--- config.mk ---
export PLATFORM = ihp-sg13g2
export DESIGN_NAME = blink_sequencer
export DESIGN_NICKNAME = d
export VERILOG_FILES = /design/src/rtl/blink_sequencer.sv
export SDC_FILE = /design/constraint.sdc
export NUM_CORES = 1
export LEC_CHECK = 0
export ABC_CLOCK_PERIOD_IN_PS = 4500
export BUFFER_PORTS_ARGS = -buffer_cell sg13g2_buf_4
export CORE_ASPECT_RATIO = 1.5
export CORE_MARGIN = 25
export CORE_UTILIZATION = 29
export CTS_CLUSTER_DIAMETER = 30
export DETAILED_ROUTE_END_ITERATION = 12
export GPL_ROUTABILITY_DRIVEN = 0
export GPL_TIMING_DRIVEN = 0
export PLACE_DENSITY = 0.56
export SYNTH_ARGS = -nofsm -noshare
export SYNTH_HDL_FRONTEND = slang
export SYNTH_SLANG_ARGS = --single-unit
--- constraint.sdc ---
create_clock -name clk -period 4.5 [get_ports clk]
set_input_delay 0.45 -clock clk [delete_from_list [all_inputs] [get_ports clk]]
set_output_delay 0.45 -clock clk [all_outputs]
set_load 0.01 [all_outputs]
--- src/rtl/blink_sequencer.sv ---
// Steps a programmable clock divider through a small table of blink steps
// (period, high count, repeats), looping or stopping after the last step.
module blink_sequencer #(
  parameter int STEP_BITS   = 2,
  parameter int DIVIDE_BITS = 7,
  parameter int REP_BITS    = 4
) (
  input  logic                   clk,
  input  logic                   rst,
  input  logic                   start,
  input  logic                   stop,
  input  logic                   loop_en,
  input  logic [STEP_BITS-1:0]   last_step,
  input  logic                   wr_en,
  input  logic [STEP_BITS-1:0]   wr_addr,
  input  logic [DIVIDE_BITS-1:0] wr_period,
  input  logic [DIVIDE_BITS-1:0] wr_high,
  input  logic [REP_BITS-1:0]    wr_reps,
  input  logic                   div_wrap,
  output logic                   div_enable,
  output logic                   div_load,
  output logic [DIVIDE_BITS-1:0] div_period,
  output logic [DIVIDE_BITS-1:0] div_high,
  output logic [STEP_BITS-1:0]   step,
  output logic                   busy,
  output logic                   done
);

  localparam int DEPTH = 2 ** STEP_BITS;

  typedef enum logic [1:0] {
    IDLE = 2'd0,
    LOAD = 2'd1,
    RUN  = 2'd2,
    DONE = 2'd3
  } state_t;

  state_t                 state_r;
  logic [DIVIDE_BITS-1:0] period_tbl_r [DEPTH];
  logic [DIVIDE_BITS-1:0] high_tbl_r   [DEPTH];
  logic [REP_BITS-1:0]    reps_tbl_r   [DEPTH];
  logic [REP_BITS-1:0]    reps_r;
  logic [REP_BITS-1:0]    rep_cnt_r;

  logic                   more_reps_s;
  logic                   load_s;
  logic                   finish_s;
  logic [STEP_BITS-1:0]   load_step_s;

  // Step table write port, usable in any state.
  always_ff @(posedge clk or posedge rst) begin
    if (rst) begin
      for (int i = 0; i < DEPTH; i++) begin
        period_tbl_r[i] <= '0;
        high_tbl_r[i]   <= '0;
        reps_tbl_r[i]   <= '0;
      end
    end else if (wr_en) begin
      period_tbl_r[wr_addr] <= wr_period;
      high_tbl_r[wr_addr]   <= wr_high;
      reps_tbl_r[wr_addr]   <= wr_reps;
    end else begin
      period_tbl_r[wr_addr] <= period_tbl_r[wr_addr];
    end
  end

  // Decide whether this cycle enters LOAD (and for which step) or finishes.
  always_comb begin
    more_reps_s = (rep_cnt_r < (reps_r - {{(REP_BITS-1){1'b0}}, 1'b1}));
    load_s      = 1'b0;
    finish_s    = 1'b0;
    load_step_s = '0;
    if (start) begin
      load_s = 1'b1;
    end else if (state_r == RUN && div_wrap && !more_reps_s) begin
      // A step above a lowered last_step falls through to wrap/finish.
      if (step < last_step) begin
        load_s      = 1'b1;
        load_step_s = step + {{(STEP_BITS-1){1'b0}}, 1'b1};
      end else if (loop_en) begin
        load_s = 1'b1;
      end else begin
        finish_s = 1'b1;
      end
    end else begin
      load_s = 1'b0;
    end
  end

  // Sequencer FSM with registered divider controls and status.
  always_ff @(posedge clk or posedge rst) begin
    if (rst) begin
      state_r    <= IDLE;
      step       <= '0;
      rep_cnt_r  <= '0;
      reps_r     <= '0;
      div_enable <= 1'b0;
      div_load   <= 1'b0;
      div_period <= '0;
      div_high   <= '0;
      busy       <= 1'b0;
      done       <= 1'b0;
    end else if (stop) begin
      state_r    <= IDLE;
      step       <= '0;
      rep_cnt_r  <= '0;
      div_enable <= 1'b0;
      div_load   <= 1'b0;
      div_period <= '0;
      div_high   <= '0;
      busy       <= 1'b0;
      done       <= 1'b0;
    end else if (load_s) begin
      state_r    <= LOAD;
      step       <= load_step_s;
      rep_cnt_r  <= '0;
      reps_r     <= (reps_tbl_r[load_step_s] == '0) ? {{(REP_BITS-1){1'b0}}, 1'b1}
                                                    : reps_tbl_r[load_step_s];
      div_period <= period_tbl_r[load_step_s];
      div_high   <= high_tbl_r[load_step_s];
      div_load   <= 1'b1;
      div_enable <= 1'b0;
      busy       <= 1'b1;
      done       <= 1'b0;
    end else if (finish_s) begin
      state_r    <= DONE;
      step       <= last_step;
      div_enable <= 1'b0;
      div_load   <= 1'b0;
      busy       <= 1'b0;
      done       <= 1'b1;
    end else begin
      case (state_r)
        LOAD: begin
          state_r    <= RUN;
          div_load   <= 1'b0;
          div_enable <= 1'b1;
        end
        RUN: begin
          if (div_wrap) begin
            rep_cnt_r <= rep_cnt_r + {{(REP_BITS-1){1'b0}}, 1'b1};
          end else begin
            rep_cnt_r <= rep_cnt_r;
          end
        end
        IDLE, DONE: begin
          state_r <= state_r;
        end
        default: begin
          state_r    <= IDLE;
          div_enable <= 1'b0;
          div_load   <= 1'b0;
          busy       <= 1'b0;
          done       <= 1'b0;
        end
      endcase
    end
  end

endmodule

==> results.md, run 1 <==
* Multi-input gate area at 3480 sq um
* Design Area, Final at approximately 11,000 sq um
* Critical R2R Launch: reps_r[2]
* Outcome: finished with violations
* N_taps at 0
* Final net count at between 500 and 600
* Worst r2r dst: div_high[3]
* Post-Route WL at 18.1 mm
* Failing checks: max-fanout violations
* Core Region at approximately 30,000 sq um
* Placed cell area at around 10000 sq um
* Synth area leader: dfrbpq_1
* Register area share after synthesis at 55.1%
* Clk pwr share at 31.9%
* Die Wd at 194 um
* Sink Count at approximately 100
* Worst Hold Class: reg -> reg
* Vias at around 3,500
* Latest clock arrival within the worst-skew pair at roughly 300 ps
* Starting Density at approximately 30%
* Global-route wire length before repair at about 27 mm
* Tot GR Track Use at roughly 4.8%
* Min-delay src: rep_cnt_r[3]
* NetSw at about 450 uW
* Logic pwr share at ~11%
* R2R cell count at 12
* CP Capture Type: flip-flop
* Worst-case clock buffer depth at 2
* I/O Pins at 49
* Reg2Reg Setup Slack at ~2400 ps
* Post-route setup slack at approximately 2400 ps
* Final Slew Violations at 0
* Synth area leaders: dfrbpq_1, mux4_1, mux2_1, o21ai_1, nand2_1
* Count leader, synth: dfrbpq_1
* Hold buffers post-CTS at 0
* CTS Buf Count at 17
* DP HPWL at roughly 14 mm
* Unique cell type count in the Yosys netlist at 34
* Max VDD drop at ~3.0 mV
* Fmax at 487 MHz
* CP Data Required Time at about 4700 ps
* Clk slew on worst S/H paths at 30 ps
* Root Driver: buf_8
* Fin crit period at 2050 ps
* Cell count after synthesis at around 420
* Final cell count without fillers at 530
* CTS tree: done
* CP Class: reg -> reg
* Sequential Area at 5000 sq um
* WP data arrival at between 2000 and 2500 ps
* Avg Inst Size Synth at approximately 21 sq um
* Hold depth at 2
* Worst Max-Slew Pin Slew at approximately 440 ps
* Setup_tns at 0 ps
* First DRT Iteration DRCs at ~210
* Metal3 WL at 6.90 mm
* Buffer count from post-CTS setup fixing at 0
* Leakage at 1.30 uW
* Pre-CTS WS at around 2300 ps
* Hold endpoint: rep_cnt_r[3]
* Wire length on Metal2 at between 10 and 15 mm
* Final worst path period share at 45.6%
* Most common library cells after synthesis: dfrbpq_1, mux2_1, nand2_1, o21ai_1, inv_1
* CP Launch Type: flip-flop
* Antenna violations before repair at 0
* Final count of negative-setup-slack endpoints at 0
* Number of max-cap violations at 0
* Synth warnings at 1
* Yosys top cell area share at 55.1%
* Relative slew slack at roughly 82%
* H-tree depth at 4
* Drt drc at 0
* DR WL Metal4 at approximately 330 um
* Largest net degree at the start of global routing at 17
* Seq pwr share at between 50 and 60%
* # port buffers at 44
* Worst clock skew at 9.99 ps
* Vias in the first global route at 3,672
* Max-fanout violation count at 1
* Post-Route Utilization at about 35%
* Std cell rows at 56
* ANT nets after route at 0
* Hold Vio Cnt, Final at 0
* Power Density at about 240 nW/um^2
* Share of layout cells above drive strength 1 at between 10% and 20%
* Top Layer Used: Metal4
* Antenna cells at 0
* Int Pwr at around 2100 uW
* Syn nets at between 400 and 500
* Die area at 51,800 sq um
* Drt wl/cell at roughly 34 um
* Crit path max fanout at 8
* DR vias/cell at ~6.7
* Die extent in y at 267 um
* Area growth, synth to finish at 18.7%
* Grt total ovfl at 0
* PostCTS Resize Cnt at 0
* Most common flop cell mapped by yosys: dfrbpq_1
* Sw Share at ~18%
* Synthesized area at about 9100 sq um
* Placed insts at ~500
* Filler Cell Count at 1,905
* 1st-pass router iterations at 4
* Setup repair after global routing missed its margin: false
* Synthesized flop and latch total at between 100 and 150
==> how the worst max path moves through the flow <==
stage / startpoint / endpoint / slack, ps / depth (start not counted)
floorplan: rst / busy / 2090 / 1
global placement: rst / state_r[1] / 1350 / 2
detailed placement: last_step[0] / div_high[0] / 2320 / 12
CTS: reps_r[2] / div_high[0] / 2450 / 12
global route: reps_r[2] / div_high[0] / 2310 / 12
finish: reps_r[2] / div_high[3] / 2450 / 12
==> logic make-up (layout without fill, tap and decap cells) <==
logic type	Yosys count	after routing	synth area share [%]
DFF	102	102	55.1
muxes	70	70	19.3
AOI/OAI and AO/OA	76	76	8.32
xor gates and xnor gates	5	5	0.800
and+or+nand+nor	106	106	9.93
buffers and inverters	65	171	6.54
==> power by group through the flow <==
stage                     registers [uW]  clock network (uW)  logic, uW
after floorplan                     1460                   0        189
after global placement              1470                   0        263
after detailed placement            1470                   0        275
after CTS                           1460                 826        278
after global routing                1470                 861        302
final                               1460                 812        274
==> registers in the layout, indices dropped and copies added (netlist names), 2 cells and up <==
name	cells
period_tbl_r	28
div_period	7
step	2
reps_r	4
div_high	7
rep_cnt_r	4
high_tbl_r	28
reps_tbl_r	16
state_r	2
==> critical path: stages, from the launching register on <==
cell	delay (ps)
dfrbpq_1	220
nor2b_1	120
a221oi_1	70
or3_2	190
o21ai_1	100
buf_4	140
a21o_1	120
buf_4	110
buf_8	80
buf_1	350
mux4_1	330
nand2_1	60
o21ai_1	50
==> per-stage QoR <==
stage          total power [uW]  hold WS [ps]
2_1_floorplan              1650           263
3_3_place_gp               1730           276
6_report                   2540           287
3_5_place_dp               1740           278
5_1_grt                    2630           290
4_1_cts                    2560           286
==> layer usage <==
layer | vias to the layer above | GRT usage [%]
Metal2 | 1686 | 13.2
Metal3 | 56 | 6.58
Metal4 | 0 | 0.0668
Metal1 | 1803 | -
Metal5 | - | 0
==> cell usage in the layout (no fill, tap or decap) <==
cell	instances
a21oi_1	20
inv_2	2
xor2_1	1
nor2b_1	10
nand4_1	2
or2_1	1
a21o_1	4
o21ai_1	42
nor4_1	1
nor2_1	18
and2_1	1
nand2b_1	7
a221oi_1	6
buf_8	10
nand2_2	2
mux2_1	46
nand3_1	9
and4_1	1
buf_4	49
dfrbpq_1	102
or3_2	1
nand2_1	42
or4_2	1
nand2b_2	1
nand3b_1	3
a22oi_1	1
a21oi_2	3
and3_1	1
inv_1	45
buf_16	16
nor3_1	5
buf_2	1
buf_1	48
xnor2_1	4
mux4_1	24
==> cell type report <==
type	instances	share of cell area, %
clock inverter	10	0.506
sequential	102	46.4
inverter	37	1.90
timing repair buffer	79	8.29
buffer	28	3.61
clock buffer	17	6.96
multi-input combinational	257	32.3
(Power assumes the default switching activity.)
==> run 2: changes to the inputs <==
--- a/config.mk
+++ b/config.mk
@@ -5,7 +5,8 @@
 export SDC_FILE = /design/constraint.sdc
 export NUM_CORES = 1
 export LEC_CHECK = 0
-export ABC_CLOCK_PERIOD_IN_PS = 4500
+export ABC_AREA = 1
+export ABC_CLOCK_PERIOD_IN_PS = 2100
 export BUFFER_PORTS_ARGS = -buffer_cell sg13g2_buf_4
 export CORE_ASPECT_RATIO = 1.5
 export CORE_MARGIN = 25
==> constraint.sdc (replaced) <==
create_clock -name clk -period 2.1 [get_ports clk]
set_input_delay 0.21 -clock clk [delete_from_list [all_inputs] [get_ports clk]]
set_output_delay 0.21 -clock clk [all_outputs]
set_load 0.01 [all_outputs]
==> results.md, run 2 <==
* CTS tree: done
* Worst-case clock buffer depth at 2
* Fmax at just over 500 MHz
* Largest net degree at the start of global routing at 17
* Synth warnings at 1
* WP data arrival at approximately 2100 ps
* Share of layout cells above drive strength 1 at approximately 15%
* Most common cell after layout, fill and taps aside: nand2_1
* Area growth, synth to finish at 20.2%
* 1st-pass router iterations at 4
* Worst r2r dst: div_high[5]
* DR vias/cell at between 6 and 7
* DP HPWL at ~19 mm
* ANT nets after route at 0
* Hold Vio Cnt, Final at 0
* Antenna cells at 0
* Reg2Reg Setup Slack at ~160 ps
* Register area share after synthesis at between 50% and 60%
* Drt wl/cell at ~32 um
* Unique cell type count in the Yosys netlist at 27
* Synth area leaders: dfrbpq_1, nand2_1, nand3_1, o21ai_1, a21oi_1
* I/O Pins at between 40 and 50
* Synthesized area at roughly 9500 sq um
* Number of max-cap violations at 0
* Global-route wire length before repair at approximately 36 mm
* Fin crit period at a little under 2000 ps
* Max-fanout violation count at 1
* Latest clock arrival within the worst-skew pair at about 300 ps
* Tot GR Track Use at 6.26%
* CTS Buf Count at 17
* Worst clock skew at between 5 and 6 ps
* Syn nets at about 670
* Final worst path period share at 92.2%
* Yosys top cell area share at around 53%
* Die Wd at slightly below 200 um
* Final cell count without fillers at roughly 760
* Synthesized flop and latch total at roughly 100
* CP Launch Type: flip-flop
* Die area at roughly 54,000 sq um
* Leakage at around 1.4 uW
* Final count of negative-setup-slack endpoints at 0
* Failing checks: max-fanout violations
* Most common library cells after synthesis: nand2_1, dfrbpq_1, nand3_1
* Sink Count at 102
* Post-Route WL at between 20 and 25 mm
* Avg Inst Size Synth at 14.9 sq um
* Placed insts at 735
* Crit path to: div_high[5]
* CP Data Required Time at about 2300 ps
* Most common flop cell mapped by yosys: dfrbpq_1
* Starting Density at between 20% and 30%
* Die extent in y at ~270 um
* Final net count at slightly below 800
* Critical R2R Launch: reps_r[1]
* N_taps at 0
* Synth area leader: dfrbpq_1
* Final Slew Violations at 0
* First DRT Iteration DRCs at roughly 310
* Relative slew slack at between 80% and 90%
* Std cell rows at 58
* Outcome: finished with violations
* Max VDD drop at 15.6 mV
* Core Region at between 30,000 and 40,000 sq um
* Setup repair after global routing missed its margin: false
* Most frequent cells in the layout: nand2_1, dfrbpq_1, inv_1
* Worst Hold Class: in -> reg
* CP Class: reg -> reg
* H-tree depth at 4
* # port buffers at between 40 and 50
* Vias in the first global route at 4,756
* Drt drc at 0
* Worst setup startpoint: reps_r[1]
* Antenna violations before repair at 0
* Setup_tns at 0 ps
* Root Driver: buf_8
* Vias at 4,746
* CP Capture Type: flip-flop
* Worst Max-Slew Pin Slew at 457 ps
* Crit path max fanout at 8
* Cell count after synthesis at around 640
* Clk slew on worst S/H paths at approximately 30 ps
* Power Density at around 470 nW/um^2
* Grt total ovfl at 0
* Count leader, synth: nand2_1
* Largest regs: high_tbl_r x28, period_tbl_r x28, reps_tbl_r x16
* R2R cell count at 18
[run 2: cell count changes after synthesis, sizes merged, moves of 4 or more]
cell	change
inv	+33
o21ai	+13
a22oi	+13
a221oi	-6
nand4	+6
mux2	-44
nand2	+126
xnor2	-4
a21oi	+23
mux4	-24
nor2b	-10
nand3	+61
nor2	+34
[run 2: layout make-up]
cell class | instances | area (sq um)
Timing Repair Buffer | 98 | 1100
Clock inverter | 10 | 54.4
Buffer | 30 | 419
Sequential cell | 102 | 5000
Fill cell | 2120 | 20800
Multi-Input combinational cell | 435 | 3680
Clock buffer | 17 | 749
Inverter | 70 | 397
[run 2: per-stage QoR]
stage | util, % | hold slack [ps] | power (uW) | area [sq um] | setup slack [ps]
finish | 35.4 | 63.9 | 5390 | 11400 | 163
global route | 35.4 | 38.5 | 5570 | 11400 | 1.91
CTS | 35.3 | 30.1 | 5400 | 11400 | 37.9
detailed placement | 32.7 | 292 | 3650 | 10500 | -237
global placement | 31.6 | 290 | 3620 | 10200 | 278
floorplan | - | 269 | 3410 | 9490 | 782
[run 2: layer usage]
metal	global-route usage [%]	vias to the layer above	wire length, um
Metal1	-	2403	-
Metal2	16.1	2182	12300
Metal3	9.53	153	10500
Metal4	0.116	8	1580
Metal5	0	-	24
[run 2: worst min path at each step]
stage | start | endpoint | slack [ps] | depth (start not counted)
4_1_cts | stop | div_enable | 30 | 2
2_1_floorplan | stop | div_enable | 270 | 1
5_1_grt | stop | div_enable | 40 | 2
6_report | stop | div_enable | 60 | 2
3_3_place_gp | div_enable | div_enable | 290 | 2
3_5_place_dp | reps_tbl_r[4] | reps_tbl_r[4] | 290 | 2
[run 2: kinds of logic (layout without fill, tap and decap cells)]
logic type | Yosys count | count (layout) | synth area share (%)
AND/OR/NAND/NOR | 316 | 316 | 26.6
AO/OA/AOI/OAI | 116 | 116 | 11.6
flip-flops | 102 | 102 | 52.7
buffers and inverters | 100 | 225 | 8.59
multiplexers | 2 | 2 | 0.383
XOR/XNOR | 1 | 1 | 0.153
[run 2: worst max-delay path, cell delays in order, from the launching register on]
cell and delay [ps]:
dfrbpq_1 210, inv_1 70, nand2_1 70, nand2_1 60, nand3_1 80, nand2_1 40, nand3_1 100, buf_4 110
buf_2 110, nand3_1 50, buf_4 130, buf_8 80, buf_8 90, buf_8 80, buf_4 120, a21oi_1 80
o21ai_1 50, nand3_1 210, o21ai_1 70
[run 2: power breakdown]
group / switching, uW / internal [uW]
clock: 598 / 1150
combinational: 327 / 240
sequential: 105 / 2960
total: 1030 / 4350
[run 2: what timing repair did]
action                     in CTS  in global routing
hold buffers                    0                  0
gates cloned                    0                  0
setup endpoints to repair      15                 16
gates resized for setup         6                 12
pin swaps                       1                  2
setup buffers                   0                  0
